The PDK used here is ASAP7 with modified .lib files: the timing, capacitance and power values were changed, while the .lef, .gds and wire RC files are unchanged. All results below are for the modified .lib, and differ from what the original PDK gives.

`config.mk`:
```
export PLATFORM = asap7
export DESIGN_NAME = act_mem_reader
export DESIGN_NICKNAME = d
export VERILOG_FILES = /design/src/rtl/act_mem_reader.sv
export SDC_FILE = /design/constraint.sdc
export NUM_CORES = 1
export LEC_CHECK = 0
export ABC_CLOCK_PERIOD_IN_PS = 670
export BUFFER_PORTS_ARGS = -buffer_cell BUFx4_ASAP7_75t_R
export CAP_MARGIN = 40
export CORE_ASPECT_RATIO = 1.1
export CORE_UTILIZATION = 40
export CORNER = WC
export DETAILED_ROUTE_END_ITERATION = 10
export HOLD_SLACK_MARGIN = 15.0
export PLACE_DENSITY_LB_ADDON = 0.08
export SYNTH_ARGS = -nofsm -noshare
export SYNTH_HDL_FRONTEND = slang
export SYNTH_SLANG_ARGS = --single-unit
export WC_NLDM_LIB_FILES = /design/modified/asap7sc7p5t_AO_RVT_SS_nldm_211120.lib /design/modified/asap7sc7p5t_INVBUF_RVT_SS_nldm_220122.lib /design/modified/asap7sc7p5t_OA_RVT_SS_nldm_211120.lib /design/modified/asap7sc7p5t_SIMPLE_RVT_SS_nldm_211120.lib /design/modified/asap7sc7p5t_SEQ_RVT_SS_nldm_220123.lib
```
`constraint.sdc`:
```
# times in ps, capacitances in fF
create_clock -name clk -period 670 [get_ports clk]
set_clock_uncertainty 20 [all_clocks]
set_input_delay 134 -clock clk [delete_from_list [all_inputs] [get_ports clk]]
set_output_delay 134 -clock clk [all_outputs]
set_load 1 [all_outputs]
```
`src/rtl/act_mem_reader.sv`:
```
// Activation memory read sequencer: sweeps (entry, y, x) in order and streams
// each registered word with its coordinates over a valid/ready interface.
module act_mem_reader #(
    parameter int ENTRY_NUM = 1,
    parameter int DIM       = 1,
    parameter int DATA_SIZE = 64
) (
    input  logic                 clk,
    input  logic                 rst,
    input  logic                 start,
    output logic                 busy,
    output logic                 done,
    output logic [15:0]          read_index_entry,
    output logic [15:0]          read_index_y,
    output logic [15:0]          read_index_x,
    input  logic [DATA_SIZE-1:0] mem_data,
    output logic [DATA_SIZE-1:0] out_data,
    output logic [15:0]          out_entry,
    output logic [15:0]          out_y,
    output logic [15:0]          out_x,
    output logic                 out_last,
    output logic                 out_valid,
    input  logic                 out_ready
);

    localparam logic [15:0] E_LAST = 16'(ENTRY_NUM - 1);
    localparam logic [15:0] D_LAST = 16'(DIM - 1);

    typedef enum logic [1:0] {IDLE, STREAM, DRAIN} state_t;

    state_t      state;
    logic [15:0] cnt_e, cnt_y, cnt_x;
    logic        load;
    logic        at_last;

    // The output register is free when empty or being consumed this cycle.
    assign load    = !out_valid || out_ready;
    assign at_last = (cnt_e == E_LAST) && (cnt_y == D_LAST) && (cnt_x == D_LAST);

    assign read_index_entry = cnt_e;
    assign read_index_y     = cnt_y;
    assign read_index_x     = cnt_x;
    assign busy             = (state != IDLE);

    always_ff @(posedge clk or posedge rst) begin
        if (rst) begin
            state     <= IDLE;
            cnt_e     <= '0;
            cnt_y     <= '0;
            cnt_x     <= '0;
            out_data  <= '0;
            out_entry <= '0;
            out_y     <= '0;
            out_x     <= '0;
            out_last  <= 1'b0;
            out_valid <= 1'b0;
            done      <= 1'b0;
        end else begin
            done <= 1'b0;
            case (state)
                IDLE: begin
                    if (start) begin
                        cnt_e <= '0;
                        cnt_y <= '0;
                        cnt_x <= '0;
                        state <= STREAM;
                    end
                end
                STREAM: begin
                    if (load) begin
                        out_data  <= mem_data;
                        out_entry <= cnt_e;
                        out_y     <= cnt_y;
                        out_x     <= cnt_x;
                        out_valid <= 1'b1;
                        out_last  <= at_last;
                        // Counters park on the final location until the next start.
                        if (at_last) begin
                            state <= DRAIN;
                        end else if (cnt_x == D_LAST) begin
                            cnt_x <= '0;
                            if (cnt_y == D_LAST) begin
                                cnt_y <= '0;
                                cnt_e <= cnt_e + 16'd1;
                            end else begin
                                cnt_y <= cnt_y + 16'd1;
                            end
                        end else begin
                            cnt_x <= cnt_x + 16'd1;
                        end
                    end
                end
                DRAIN: begin
                    if (out_valid && out_ready) begin
                        out_valid <= 1'b0;
                        out_last  <= 1'b0;
                        done      <= 1'b1;
                        state     <= IDLE;
                    end
                end
                default: state <= IDLE;
            endcase
        end
    end

endmodule

```
`asap7_excerpts/config.mk`:
```
# Some lines of asap7/config.mk
# The design's config.mk overrides what is set with ?=.
export DONT_USE_CELLS          = *x1p*_ASAP7* *xp*_ASAP7*
export DONT_USE_CELLS          += SDF* ICG*
export IO_PLACER_H             ?= M4
export IO_PLACER_V             ?= M5
export PLACE_DENSITY ?= 0.60
export MIN_ROUTING_LAYER       ?= M2
export MIN_CLK_ROUTING_LAYER   ?= M4
export MAX_ROUTING_LAYER       ?= M7
```
`asap7_excerpts/tech.lef`:
```
# Some lines of asap7/lef/asap7_tech_1x_201209.lef
LAYER M2
  TYPE ROUTING ;
  DIRECTION HORIZONTAL ;
  WIDTH 0.018 ;
  PITCH 0.045 0.036 ;
END M2
LAYER M3
  TYPE ROUTING ;
  DIRECTION VERTICAL ;
  PITCH 0.036 ;
  WIDTH 0.018 ;
END M3
LAYER M4
  TYPE ROUTING ;
  DIRECTION HORIZONTAL ;
  PITCH 0.048 ;
  WIDTH 0.024 ;
END M4
LAYER M5
  TYPE ROUTING ;
  DIRECTION VERTICAL ;
  PITCH 0.048 ;
  WIDTH 0.024 ;
END M5
LAYER M6
  TYPE ROUTING ;
  DIRECTION HORIZONTAL ;
  PITCH 0.064 ;
  WIDTH 0.032 ;
END M6
LAYER M7
  TYPE ROUTING ;
  DIRECTION VERTICAL ;
  PITCH 0.064 ;
  WIDTH 0.032 ;
  TYPE ROUTING ;
  DIRECTION VERTICAL ;
END M7
# Some lines of asap7/lef/asap7sc7p5t_28_R_1x_220121a.lef
SITE asap7sc7p5t
  CLASS CORE ;
  SIZE 0.054 BY 0.270 ;
END asap7sc7p5t
```
`asap7_excerpts/setRC.tcl`:
```
# Some lines of asap7/setRC.tcl
# Resistance in kohm and capacitance in fF, per um of wire. Final timing uses extracted values instead.
set_layer_rc -layer M2 -resistance 4.62311E-02 -capacitance 1.84542E-01
set_layer_rc -layer M3 -resistance 3.63251E-02 -capacitance 1.53955E-01
set_layer_rc -layer M4 -resistance 2.03083E-02 -capacitance 1.89434E-01
set_layer_rc -layer M5 -resistance 1.93005E-02 -capacitance 1.71593E-01
set_layer_rc -layer M6 -resistance 1.18619E-02 -capacitance 1.76146E-01
set_layer_rc -layer M7 -resistance 1.25311E-02 -capacitance 1.47030E-01
set_wire_rc -signal -resistance 3.23151E-02 -capacitance 1.73323E-01
set_wire_rc -clock -resistance 5.13971E-02 -capacitance 1.44549E-01
```
`asap7_excerpts/modified/cells.lib`:
```
/* modified .lib: these are not the original PDK's values */
/* An excerpt, not the whole library; the values are the modified ones that the flow read. Cells:
   for some kinds of gate, the type with the most total area after synthesis (run 1). Some cells of
   the worst setup path after synthesis (run 1) are included. Delay tables are given for some arcs
   of that path, cut to the rows and columns near its slews and loads. Of an arc's conditions, only
   those that set its delay on the path are kept. The other tables are samples, cut to their first
   index points. Units and nominal conditions, the same in each file, are given once. Everything
   else is left out. */
/* /design/modified/asap7sc7p5t_AO_RVT_SS_nldm_211120.lib (modified) */
library (asap7sc7p5t_AO_RVT_SS_nldm_211120) {
  delay_model : table_lookup;
  capacitive_load_unit (1,ff);
  leakage_power_unit : "1pW";
  time_unit : "1ps";
  voltage_unit : "1V";
  input_threshold_pct_fall : 50;
  input_threshold_pct_rise : 50;
  nom_voltage : 0.63;
  output_threshold_pct_fall : 50;
  output_threshold_pct_rise : 50;
  slew_lower_threshold_pct_fall : 10;
  slew_lower_threshold_pct_rise : 10;
  slew_upper_threshold_pct_fall : 90;
  slew_upper_threshold_pct_rise : 90;
  lu_table_template (delay_template_7x7_x1) {
    variable_1 : input_net_transition;
    variable_2 : total_output_net_capacitance;
  }
  cell (AO21x1_ASAP7_75t_R) {
    area : 0.08748;
    leakage_power () {
      value : 1212.63;
    }
    pin (Y) {
      direction : output;
      function : "(A1 * A2) + (B)";
    }
    pin (A1) {
      direction : input;
      capacitance : 0.432185;
    }
    pin (A2) {
      direction : input;
      capacitance : 0.443732;
    }
    pin (B) {
      direction : input;
      capacitance : 0.444478;
    }
  }
  cell (AO32x1_ASAP7_75t_R) {
    area : 0.11664;
    pin (Y) {
      direction : output;
      function : "(A1 * A2 * A3) + (B1 * B2)";
      timing () {
        related_pin : "A3";
        timing_sense : positive_unate;
        timing_type : combinational;
        when : "(A1 * A2 * B1 * !B2)";
        cell_rise (delay_template_7x7_x1) {
          index_1 ("5, 10, 20");
          index_2 ("0.72, 1.44, 2.88");
          values ( \
            "23.6935, 27.8894, 35.1885", \
            "24.5578, 28.7539, 36.0518", \
            "26.0774, 30.2694, 37.5652" \
          );
        }
      }
    }
    pin (A1) {
      direction : input;
      capacitance : 0.392262;
    }
    pin (A2) {
      direction : input;
      capacitance : 0.321597;
    }
    pin (A3) {
      direction : input;
      capacitance : 0.362169;
    }
    pin (B1) {
      direction : input;
      capacitance : 0.348929;
    }
    pin (B2) {
      direction : input;
      capacitance : 0.313399;
    }
  }
}
/* /design/modified/asap7sc7p5t_INVBUF_RVT_SS_nldm_220122.lib (modified) */
library (asap7sc7p5t_INVBUF_RVT_SS_nldm_211120) {
  lu_table_template (delay_template_7x7_x1) {
    variable_1 : input_net_transition;
    variable_2 : total_output_net_capacitance;
  }
  power_lut_template (power_template_7x7_x1) {
    variable_1 : input_transition_time;
    variable_2 : total_output_net_capacitance;
  }
  cell (BUFx2_ASAP7_75t_R) {
    area : 0.0729;
    leakage_power () {
      value : 1244.69;
    }
    pin (Y) {
      direction : output;
      function : "A";
      internal_power () {
        related_pin : "A";
        rise_power (power_template_7x7_x1) {
          index_1 ("5, 10");
          index_2 ("1.44, 2.88");
          values ( \
            "0.193077, 0.201871", \
            "0.190408, 0.198907" \
          );
        }
      }
    }
    pin (A) {
      direction : input;
      capacitance : 0.390005;
    }
  }
  cell (BUFx6f_ASAP7_75t_R) {
    area : 0.1458;
    pin (Y) {
      direction : output;
      function : "A";
      timing () {
        related_pin : "A";
        timing_sense : positive_unate;
        timing_type : combinational;
        cell_rise (delay_template_7x7_x1) {
          index_1 ("5, 10, 20, 40");
          index_2 ("2.88, 5.76, 11.52");
          values ( \
            "12.5254, 14.836, 18.9355", \
            "13.6856, 16.0355, 20.1008", \
            "15.9151, 18.2064, 22.2712", \
            "19.9344, 22.2111, 26.3344" \
          );
        }
      }
    }
    pin (A) {
      direction : input;
      capacitance : 0.861815;
    }
  }
  cell (INVx1_ASAP7_75t_R) {
    area : 0.04374;
    leakage_power () {
      value : 919.305;
    }
    pin (Y) {
      direction : output;
      function : "!A";
      timing () {
        related_pin : "A";
        timing_sense : negative_unate;
        timing_type : combinational;
        cell_rise (delay_template_7x7_x1) {
          index_1 ("5, 10, 20");
          index_2 ("0.72, 1.44, 2.88");
          values ( \
            "7.35266, 10.8212, 17.6702", \
            "8.66207, 12.1546, 19.0114", \
            "11.2554, 14.8213, 21.6935" \
          );
        }
      }
    }
    pin (A) {
      direction : input;
      capacitance : 0.549828;
    }
  }
}
/* /design/modified/asap7sc7p5t_OA_RVT_SS_nldm_211120.lib (modified) */
library (asap7sc7p5t_OA_RVT_SS_nldm_211120) {
  lu_table_template (delay_template_7x7_x1) {
    variable_1 : input_net_transition;
    variable_2 : total_output_net_capacitance;
  }
  power_lut_template (power_template_7x7_x1) {
    variable_1 : input_transition_time;
    variable_2 : total_output_net_capacitance;
  }
  cell (OA21x2_ASAP7_75t_R) {
    area : 0.10206;
    leakage_power () {
      value : 1672.11;
    }
    pin (Y) {
      direction : output;
      function : "(A1 * B) + (A2 * B)";
      timing () {
        related_pin : "A1";
        timing_sense : positive_unate;
        timing_type : combinational;
        cell_rise (delay_template_7x7_x1) {
          index_1 ("5, 10");
          index_2 ("1.44, 2.88");
          values ( \
            "19.0243, 22.6797", \
            "19.9889, 23.6493" \
          );
        }
      }
      internal_power () {
        related_pin : "B";
        when : "(!A1 * A2)";
        rise_power (power_template_7x7_x1) {
          index_1 ("5, 10, 20");
          index_2 ("1.44, 2.88");
          values ( \
            "0.203728, 0.212677", \
            "0.200877, 0.209512", \
            "0.196063, 0.203882" \
          );
        }
      }
    }
    pin (A1) {
      direction : input;
      capacitance : 0.374494;
    }
    pin (A2) {
      direction : input;
      capacitance : 0.396335;
    }
    pin (B) {
      direction : input;
      capacitance : 0.388074;
    }
  }
}
/* /design/modified/asap7sc7p5t_SIMPLE_RVT_SS_nldm_211120.lib (modified) */
library (asap7sc7p5t_SIMPLE_RVT_SS_nldm_211120) {
  lu_table_template (delay_template_7x7_x1) {
    variable_1 : input_net_transition;
    variable_2 : total_output_net_capacitance;
  }
  cell (AND4x1_ASAP7_75t_R) {
    area : 0.10206;
    leakage_power () {
      value : 1217.39;
    }
    pin (Y) {
      direction : output;
      function : "(A * B * C * D)";
      timing () {
        related_pin : "A";
        timing_sense : positive_unate;
        timing_type : combinational;
        cell_rise (delay_template_7x7_x1) {
          index_1 ("5, 10, 20");
          index_2 ("0.72, 1.44");
          values ( \
            "21.9423, 25.5904", \
            "22.5239, 26.159", \
            "23.8381, 27.4765" \
          );
        }
      }
    }
    pin (A) {
      direction : input;
      capacitance : 0.503286;
    }
    pin (B) {
      direction : input;
      capacitance : 0.464956;
    }
    pin (C) {
      direction : input;
      capacitance : 0.461651;
    }
    pin (D) {
      direction : input;
      capacitance : 0.479098;
    }
  }
  cell (NAND2x1_ASAP7_75t_R) {
    area : 0.08748;
    leakage_power () {
      value : 1274.88;
    }
    pin (Y) {
      direction : output;
      function : "(!A) + (!B)";
      timing () {
        related_pin : "A";
        timing_sense : negative_unate;
        timing_type : combinational;
        cell_rise (delay_template_7x7_x1) {
          index_1 ("5, 10");
          index_2 ("0.72, 1.44");
          values ( \
            "8.15195, 10.7368", \
            "9.04738, 11.6544" \
          );
        }
      }
    }
    pin (A) {
      direction : input;
      capacitance : 0.860156;
    }
    pin (B) {
      direction : input;
      capacitance : 0.859733;
    }
  }
  cell (NOR2x1_ASAP7_75t_R) {
    area : 0.08748;
    leakage_power () {
      value : 1244.33;
    }
    pin (Y) {
      direction : output;
      function : "(!A * !B)";
      timing () {
        related_pin : "B";
        timing_sense : negative_unate;
        timing_type : combinational;
        cell_rise (delay_template_7x7_x1) {
          index_1 ("10, 20, 40");
          index_2 ("0.72, 1.44, 2.88");
          values ( \
            "12.146, 16.436, 24.8119", \
            "14.8624, 19.1224, 27.559", \
            "18.4439, 24.1757, 33.2643" \
          );
        }
      }
    }
    pin (A) {
      direction : input;
      capacitance : 0.855587;
    }
    pin (B) {
      direction : input;
      capacitance : 0.869645;
    }
  }
  cell (OR2x2_ASAP7_75t_R) {
    area : 0.08748;
    leakage_power () {
      value : 1162.41;
    }
    pin (Y) {
      direction : output;
      function : "(A) + (B)";
    }
    pin (A) {
      direction : input;
      capacitance : 0.402079;
    }
    pin (B) {
      direction : input;
      capacitance : 0.413798;
    }
  }
  cell (OR5x1_ASAP7_75t_R) {
    area : 0.11664;
    pin (Y) {
      direction : output;
      function : "(A) + (B) + (C) + (D) + (E)";
      timing () {
        related_pin : "E";
        timing_sense : positive_unate;
        timing_type : combinational;
        cell_fall (delay_template_7x7_x1) {
          index_1 ("10, 20, 40, 80");
          index_2 ("1.44, 2.88, 5.76");
          values ( \
            "44.1817, 50.4531, 60.559", \
            "45.245, 51.5037, 61.6235", \
            "46.9696, 53.2449, 63.3522", \
            "49.8532, 56.1025, 66.229" \
          );
        }
      }
    }
    pin (A) {
      direction : input;
      capacitance : 0.410599;
    }
    pin (B) {
      direction : input;
      capacitance : 0.369528;
    }
    pin (C) {
      direction : input;
      capacitance : 0.368215;
    }
    pin (D) {
      direction : input;
      capacitance : 0.369303;
    }
    pin (E) {
      direction : input;
      capacitance : 0.400919;
    }
  }
  cell (TIEHIx1_ASAP7_75t_R) {
    area : 0.04374;
    leakage_power () {
      value : 1.02695;
    }
    pin (H) {
      direction : output;
      function : "1";
    }
  }
  cell (XNOR2x2_ASAP7_75t_R) {
    area : 0.16038;
    leakage_power () {
      value : 3115.96;
    }
    pin (Y) {
      direction : output;
      function : "(A * B) + (!A * !B)";
      timing () {
        related_pin : "A";
        timing_sense : positive_unate;
        timing_type : combinational;
        when : "B";
        cell_rise (delay_template_7x7_x1) {
          index_1 ("5, 10");
          index_2 ("1.44, 2.88, 5.76");
          values ( \
            "27.0698, 32.0655, 40.6972", \
            "28.1932, 33.1907, 41.8233" \
          );
        }
      }
    }
    pin (A) {
      direction : input;
      capacitance : 0.811972;
    }
    pin (B) {
      direction : input;
      capacitance : 0.772912;
    }
  }
}
/* /design/modified/asap7sc7p5t_SEQ_RVT_SS_nldm_220123.lib (modified) */
library (asap7sc7p5t_SEQ_RVT_SS_nldm_220123) {
  lu_table_template (delay_template_7x7) {
    variable_1 : input_net_transition;
    variable_2 : total_output_net_capacitance;
  }
  power_lut_template (passive_power_template_7x1) {
    variable_1 : input_transition_time;
  }
  cell (DFFASRHQNx1_ASAP7_75t_R) {
    area : 0.37908;
    leakage_power () {
      value : 2442.68;
    }
    pin (QN) {
      direction : output;
      function : "IQN";
      timing () {
        related_pin : "CLK";
        timing_sense : non_unate;
        timing_type : rising_edge;
        cell_fall (delay_template_7x7) {
          index_1 ("5, 10");
          index_2 ("2.88, 5.76, 11.52");
          values ( \
            "98.6993, 118.222, 149.255", \
            "100.462, 119.972, 151.039" \
          );
        }
      }
    }
    pin (CLK) {
      direction : input;
      capacitance : 0.303787;
      internal_power () {
        when : "(!D * !RESETN * !SETN * !QN)";
        rise_power (passive_power_template_7x1) {
          index_1 ("5, 10");
          values ( \
            "0.233495, 0.231766" \
          );
        }
      }
    }
    pin (D) {
      direction : input;
      capacitance : 0.369468;
    }
    pin (RESETN) {
      direction : input;
      capacitance : 0.492817;
    }
    pin (SETN) {
      direction : input;
      capacitance : 0.718487;
    }
    ff (IQN,IQNN) {
      clear : "!SETN";
      clocked_on : "CLK";
      next_state : "!D";
      preset : "!RESETN";
    }
  }
}
```
(results with the modified .lib)
Use of the excerpt's cells after synthesis (run 1)
{ "synth_cell_usage": {"columns": ["cell", "n", "area_um2"], "rows": [
  ["DFFASRHQNx1", 165, 62.548],
  ["OA21x2", 131, 13.370],
  ["BUFx2", 182, 13.268],
  ["INVx1", 168, 7.348],
  ["OR2x2", 74, 6.474],
  ["NAND2x1", 60, 5.249],
  ["AO21x1", 25, 2.187],
  ["AND4x1", 15, 1.531],
  ["NOR2x1", 16, 1.400],
  ["OR5x1", 9, 1.050],
  ["AO32x1", 5, 0.583],
  ["XNOR2x2", 3, 0.481],
  ["BUFx6f", 3, 0.437],
  ["TIEHIx1", 1, 0.044],
  ["other types (20)", 116, 12.480],
  ["all cells", 973, 128.450]
]} }

Cell delays on the worst setup path before layout (run 1)
OpenSTA, ideal clock, no wires.
{ "synth_launch": {"path_type": "reg2reg", "launch_clock_arrival_ps": 0.0} }
{ "synth_arcs": {"columns": ["cell", "pins", "edges", "input_slew_ps", "fanout", "load_cap_fF", "arc_delay_ps", "t_out_ps"], "rows": [
  ["DFFASRHQNx1", "CLK -> QN", "rise -> fall", 0.0, 5, 3.03, 97.9, 97.9],
  ["OR5x1", "E -> Y", "fall -> fall", 58.4, 4, 1.97, 50.6, 148.5],
  ["OR5x1", "E -> Y", "fall -> fall", 22.3, 6, 3.43, 53.6, 202.2],
  ["OR5x1", "E -> Y", "fall -> fall", 30.4, 4, 2.38, 50.3, 252.4],
  ["NOR2x1", "B -> Y", "fall -> rise", 24.6, 1, 0.36, 13.4, 265.8],
  ["AO32x1", "A3 -> Y", "rise -> rise", 15.2, 1, 0.86, 26.2, 292.0],
  ["BUFx6f", "A -> Y", "rise -> rise", 16.6, 1, 0.37, 13.1, 305.1]
]} }
{ "synth_path_end": {"t_arrival_ps": 305.1, "required_time_ps": 620.2, "path_slack_ps": 315.0} }

(results with the modified .lib)
==> results of run 1 <==
-- cell usage after synthesis (all sizes together) --
library cell  instances
OA211                 3
OR5                   9
INV                 169
AND4                 15
OR3                  23
OAI22                 2
DFFASRHQN           165
AND5                 11
AND3                 17
AO221                 1
OR2                  75
BUF                 188
OAI21                14
NOR2                 19
OR4                  12
XNOR2                 4
AO21                 25
AO32                  5
TIEHI                 1
NAND2                60
NAND3                 2
AOI21                 5
OA21                131
AND2                 11
AO211                 1
NOR3                  4
AO31                  1
-- routing by layer --
metal	part of all wire, %	wire length, um
M2	41	1110
M3	47	1280
M4	9.0	246
M5	3.3	90
M6	0	0
M7	0	0
-- power breakdown --
part           internal (mW)  switching (mW)
combinational          0.439           0.218
sequential             0.384          0.0437
clock                  0.166          0.0654
-- registers in the layout (all words and copies together), names as in the netlist --
| register | flops |
|---|---|
| out_valid | 1 |
| done | 1 |
| out_last | 1 |
| state | 2 |
| out_x | 16 |
| read_index_entry | 16 |
| read_index_y | 16 |
| read_index_x | 16 |
| out_y | 16 |
| out_data | 64 |
| out_entry | 16 |
-- final cells by class --
class / count / area, um^2
Tie cell: 165 / 7.22
Sequential cell: 165 / 62.5
Clock inverter: 5 / 0.321
Clock buffer: 26 / 4.88
Timing Repair Buffer: 236 / 24.1
Fill cell: 1752 / 162
Tap cell: 138 / 4.02
Inverter: 169 / 7.44
Multi-Input combinational cell: 450 / 44.5
-- metrics by stage --
step           hold WS, ps  total power [mW]  worst slack (ps)
2_1_floorplan         51.6             0.966               121
6_report              54.3              1.32               218
3_5_place_dp          54.3              1.09               221
4_1_cts               54.8              1.33               218
5_1_grt               57.2              1.37               198
3_3_place_gp          54.4              1.09               230
-- worst min-delay path, delay by kind of cell, from the launching register on --
kind	cells	cell delay [ps]
compound gates	1	5
flops	1	74
simple gates	1	15
-- logic make-up after synthesis --
| logic type | Yosys count | synth area share (%) |
|---|---|---|
| buf+inv | 357 | 16.7 |
| simple gates | 258 | 18.8 |
| compound gates | 188 | 15.3 |
| flops | 165 | 48.7 |
| xor+xnor | 4 | 0.511 |
| other cells | 1 | 0.0341 |
-- worst min-delay path by stage --
stage                                 endpoint  depth (start not counted)
after floorplan           out_last$_DFFE_PP0P_                          2
after global placement    out_last$_DFFE_PP0P_                          2
after detailed placement  out_last$_DFFE_PP0P_                          2
after CTS                 out_last$_DFFE_PP0P_                          2
after global routing      out_last$_DFFE_PP0P_                          2
final                     out_last$_DFFE_PP0P_                          2
==> results.md, run 1 <==
- Commonest non-fill, non-tap cells in the layout: BUFx4, INVx1, DFFASRHQNx1, TIEHIx1, OA21x2
- Via-to-Cell Ratio: around 6.4
- Part of the Yosys area used for sequential elements: between 40 and 50%
- Power per unit of standard cell area: ~8500 nW/um^2
- Area growth from synthesis to final layout: 20.7%
- Number of port buffers: between 200 and 250
- Min-Delay Path Class: flop to flop
- H-tree levels: 4
- Clock tree sinks: around 170
- Final estimated routing congestion in global placement: about 0.54
- IR Drop Worst-Case VDD: ~2300 uV
- Yosys top cell by area: DFFASRHQNx1
- Capture point of the worst path: out_data[46]$_DFFE_PP0P_
- Max-slew headroom: 27.4%
- Dominant cells by area after synthesis: DFFASRHQNx1, OA21x2, BUFx2, INVx1, OR2x2
- Ratio of final minimum period to clock period: 67.4%
- Sum of negative setup slack: 0 ps
- Final critical path time including I/O delays and setup: 452 ps
- GR Util M4: under 10%
- Max frequency: 2.21 GHz
- M3 capacity usage during global routing: between 15 and 20%
- Number of cells produced by synthesis: about 1000
- Count of maximum capacitance violations: 0
- R2R cell count: 5
- Detail Route Antenna Nets: 0
- Standard cell with the maximum stage delay on the critical path: DFFASRHQNx1
- Count of state elements after synthesis: roughly 170
- Clock transition at the register clock pins on the worst setup and hold paths after CTS: roughly 12 ps
- Chip Width: about 19 um
- Layer with the highest usage: M2
- Mean area per synthesized cell: ~0.13 um^2
- Most common cell after layout, fill and taps aside: BUFx4
- Detailed Routing Iterations Pass 1: 4
- Die Y: roughly 21 um
- Kind of end point of the critical path: flop
- CTS tree: done
- Leak pwr: around 1200 nW
- Hold-fix buffers at CTS: 0
- Cell seen most often among critical-path stages: OA21x2
- Total vias in the final route: roughly 8600
- Buffers inserted during post-CTS setup optimization: 0
- Share of the core filled with cells in the final layout: about half
- Combined buffer and inverter count along the critical path: 2
- Clock latency at the later pin of the worst-skew pair: 65 ps
- Startpoint of the worst hold path: out_last$_DFFE_PP0P_
- Share of post-route cells with drive strength above 1: approximately two fifths
- Worst setup path category: flop to flop
- Filler-free cell count of the finished design: between 1000 and 1500
- HPWL after detailed placement: a little under 2000 um
- Total wirelength of the detailed-routed design: between 2000 and 3000 um
- GR Util M2: 19.6%
- Result of the run: finished clean
- Total Routing Usage GR: just over 8%
- Dpl cell area: approximately 150 um^2
- Cell area after synthesis: 128 um^2
- Maximum net fanout on the critical path: between 60 and 70
- Placed cell count: around 1300
- Maximum number of buffers from clock root to sink: 2
- Top-level port count: 232
- Net count, final: between 1000 and 1500
- Number of buffers added by the clock tree synthesis step: 17
- Final setup violation count: 0
- Non-Filler Cell Area, Final: roughly 160 um^2
- Reg2Reg Capture Point: out_data[46]$_DFFE_PP0P_
- Maximum number of pins on one net before global-route repair: 67
- Unrepaired setup endpoints after global routing: no
- Worst Path Arrival: about 460 ps
- CP top delay family: flip-flops
- Cell breakdown of the critical path: INVx1 -> AND2x2 -> OA21x2 -> BUFx6f -> OA21x2
- Ys Warns: 1
- Levels on crit path: 5
- # resized after CTS: 0
- Grt total ovfl: 0
- Worst Path Required: 683 ps
- Total count of max-transition violations in the final report: 0
- Critical Path Start Type: flop
- Avg WL per Cell: 2.01 um
- Delay of the slowest critical-path stage: 120 ps
- Beginning of the critical path: state[0]$_DFFE_PP0P_
- Core ar.: approximately 320 um^2
- Count of unique library cells instantiated by Yosys: 34
- Total die area: 397 um^2
- Residual DRC: 0
- Wire length of the first global-routing pass: between 4000 and 5000 um
- Row Count: between 60 and 70
- Flop2flop setup slack: 218 ps
- N_diodes: 0
- Number of global-route vias before repair: slightly below 8000
- Starting density of the core: between 40% and 50%
- Clock Root Buffer: BUFx4
- Iteration-0 DRC count of the detailed router: roughly 230
- Area share of the largest cell type after synthesis: between 40% and 50%
- Critical register-to-register path startpoint: state[0]$_DFFE_PP0P_
- Number of hold-slack violations in the final timing report: 0
- Worst Tran Pin Value: 232 ps
(Power assumes the default switching activity.)
==> inputs of run 2 (changes only) <==
--- a/config.mk
+++ b/config.mk
@@ -5,7 +5,8 @@
 export SDC_FILE = /design/constraint.sdc
 export NUM_CORES = 1
 export LEC_CHECK = 0
-export ABC_CLOCK_PERIOD_IN_PS = 670
+export ABC_AREA = 1
+export ABC_CLOCK_PERIOD_IN_PS = 440
 export BUFFER_PORTS_ARGS = -buffer_cell BUFx4_ASAP7_75t_R
 export CAP_MARGIN = 40
 export CORE_ASPECT_RATIO = 1.1
==> constraint.sdc (replaced) <==
# times in ps, capacitances in fF
create_clock -name clk -period 440 [get_ports clk]
set_clock_uncertainty 20 [all_clocks]
set_input_delay 88 -clock clk [delete_from_list [all_inputs] [get_ports clk]]
set_output_delay 88 -clock clk [all_outputs]
set_load 1 [all_outputs]
(results with the modified .lib)
==> results.md, run 2 <==
- Number of cells produced by synthesis: 1013 (+4.1%)
- Dominant cells by area after synthesis: DFFASRHQNx1, AND3x1, AO21x1, OAI21x1, NAND2x1
- Min-Delay Path Class: input pin to flop
- Kind of end point of the critical path: output port
- Asr flop ratio synth: 100% (unchanged)
- Count of state elements after synthesis: 165 (unchanged)
- Unrepaired setup endpoints after global routing: no
- Worst Tran Pin Value: 187 ps (-45.6 ps)
- Standard cell with the maximum stage delay on the critical path: DFFASRHQNx1
- Share of post-route cells with drive strength above 1: 25.5% (-15 points)
- Count of maximum capacitance violations: 0 (unchanged)
- Non-Filler Cell Area, Final: 170 um^2 (+9.4%)
- R2R cell count: 8 (+3)
- Largest register FFs: 64 (unchanged)
- Grt total ovfl: 0 (unchanged)
- Beginning of the critical path: read_index_x[11]$_DFFE_PP0P_
- Avg WL per Cell: 2.08 um (+3.4%)
- Prevailing post-synth register cell: DFFASRHQNx1
- Clock tree sinks: 165 (unchanged)
- Hold-fix buffers at CTS: 0 (unchanged)
- Chip Width: 19.6 um (+2.6%)
- Total die area: 418 um^2 (+5.4%)
- Starting density of the core: 40.5% (-0.079 points)
- Area share of the largest cell type after synthesis: 46.0% (-2.7 points)
- Sum of negative setup slack: 0 ps (unchanged)
- Detailed Routing Iterations Pass 1: 4 (unchanged)
- Flop2flop setup slack: 74 ps (-144 ps)
- Cell area after synthesis: 136 um^2 (+6.0%)
- Combined area of the multi-input logic cells: 56.5 um^2 (+27%)
- Clock Root Buffer: BUFx4
- Clock latency at the later pin of the worst-skew pair: 66 ps (about the same)
- Critical Path Start Type: flop
- Residual DRC: 0 (unchanged)
- Final setup violation count: 0 (unchanged)
- Power per unit of standard cell area: 9090 nW/um^2 (+7.0%)
- Die Y: 21.3 um (+2.7%)
- Commonest non-fill, non-tap cells in the layout: BUFx4, INVx1, DFFASRHQNx1, TIEHIx1, AND3x1
- Result of the run: finished clean
- Ratio of final minimum period to clock period: around 84%
- Number of port buffers: 231 (unchanged)
- Startpoint of the worst hold path: out_ready
- Register name with the most flops: out_data
- Final critical path time including I/O delays and setup: between 300 and 400 ps
- Row Count: 71 (+2.9%)
- Via-to-Cell Ratio: 6.56 (+2.8%)
- Cell breakdown of the critical path: INVx1 -> BUFx4
- Maximum net fanout on the critical path: 6 (-91%)
- Detail Route Antenna Nets: 0 (unchanged)
- Wire length of the first global-routing pass: 4940 um (+18%)
- Buffers inserted during post-CTS setup optimization: 0 (unchanged)
- Area growth from synthesis to final layout: 24.6%
- Yosys top cell by area: DFFASRHQNx1
- Instance count along the most critical hold path: 2 (unchanged)
- IR Drop Worst-Case VDD: 3970 uV (+75%)
- Total Routing Usage GR: 9.27% (+0.95 points)
- Register cell area after layout: 62.5 um^2 (unchanged)
- Final estimated routing congestion in global placement: 0.555 (+2.8%)
- Critical register-to-register path startpoint: state[0]$_DFFE_PP0P_
- Worst setup path category: flop to output port
- Mean area per synthesized cell: 0.134 um^2 (+1.8%)
- Placed cell count: 1481 (+12%)
- Max frequency: 2.72 GHz
- N_diodes: 0 (unchanged)
- Net count, final: 1426 (+12%)
- Leak pwr: 1650 nW (+39%)
- Most common cell after layout, fill and taps aside: BUFx4
- Filler-free cell count of the finished design: 1513 (+12%)
- H-tree levels: 4 (unchanged)
- Clock transition at the register clock pins on the worst setup and hold paths after CTS: 14 ps (+2 ps)
- Iteration-0 DRC count of the detailed router: 196 (-14%)
- Total vias in the final route: 9925 (+15%)
- Maximum number of buffers from clock root to sink: 2 (unchanged)
- Part of the Yosys area used for sequential elements: 46.0% (-2.7 points)
- Total power of the final layout: 1.54 mW (+17%)
- Reg2Reg Capture Point: read_index_entry[13]$_DFFE_PP0P_
- Maximum number of pins on one net before global-route repair: 115 (+72%)
- Most common cell in the netlist: INVx1
- Worst Path Required: 332 ps (-351 ps)
- Capture endpoint of the worst hold path: done$_DFF_PP0_
- Top-level port count: 232 (unchanged)
- Dpl cell area: 164 um^2 (+9.6%)
- Total count of max-transition violations in the final report: 0 (unchanged)
- # resized after CTS: 0 (unchanged)
- Most numerous cell types in the synthesized netlist: INVx1, DFFASRHQNx1, AND3x1
- Count of fill cells added during filler insertion: 1888 (+7.8%)
- Total wirelength of the detailed-routed design: 3150 um (+16%)
- Count of unique library cells instantiated by Yosys: 32 (-5.9%)
- Number of global-route vias before repair: 8981 (+16%)
- Core ar.: 336 um^2 (+6.2%)
- CTS tree: done
- Number of buffers added by the clock tree synthesis step: 17 (unchanged)
- Max-slew headroom: 41.6% (+14 points)
- Ys Warns: 1 (unchanged)
- HPWL after detailed placement: 2200 um (+12%)
- Worst Path Arrival: 260 ps (-205 ps)
- Number of hold-slack violations in the final timing report: 0 (unchanged)
- Delay of the slowest critical-path stage: 120 ps (about the same)
run 2: cell types whose count changed after synthesis, moves of 20 or more:
cell / delta
OR2x2: -73
AND3x1: +117
NAND2x2: +20
OAI21x1: +79
NAND2x1: +31
AO21x1: +104
BUFx2: -143
OA21x2: -129
run 2: worst max path at each step:
stage,to,cells past startpoint
floorplan,read_index_x[14]$_DFFE_PP0P_,8
global placement,read_index_entry[13]$_DFFE_PP0P_,8
detailed placement,out_last$_DFFE_PP0P_,8
CTS,read_index_x[11],2
global route,out_entry[0]$_DFFE_PP0P_,6
finish,read_index_x[11],2
run 2: logic make-up after synthesis:
kind of cell | count (synthesis) | synth area share [%]
simple gates | 335 | 23.8
buf+inv | 276 | 12.5
compound gates | 228 | 16.8
flops | 165 | 46.0
xor+xnor | 8 | 0.953
other cells | 1 | 0.0321
run 2: area by class of cell:
type,count,area share [%]
clock buffer,24,2.87
clock inverter,8,0.318
inverter,195,5.23
multi-input combinational,571,33.3
sequential,165,36.9
tap,142,2.44
tie,165,4.25
timing repair buffer,243,14.7
run 2: metal layers:
metal	wire (um)	global-route usage [%]
M5	109	2.75
M3	1460	17.6
M2	1290	22.3
M7	0	0
M4	286	3.07
M6	0	0
run 2: power breakdown:
part / switching [mW] / leakage, nW / internal, mW
clock network: 0.107 / 76.1 / 0.258
registers: 0.0279 / 202 / 0.409
logic: 0.329 / 1370 / 0.410
total: 0.463 / 1650 / 1.08
run 2: metrics by stage:
stage,hold WS (ps),worst slack [ps],util (%)
after global routing,16.7,56.6,50.4
after global placement,56.1,79.7,48.8
final,23.6,72.4,50.4
after CTS,19.6,67.2,50.4
after floorplan,52.4,143,-
after detailed placement,55.2,77.1,48.8
run 2: critical path: cells and delay by family (launching register included):
family	cells	cell delay [ps]
flip-flops	1	120
buffers and inverters	2	73
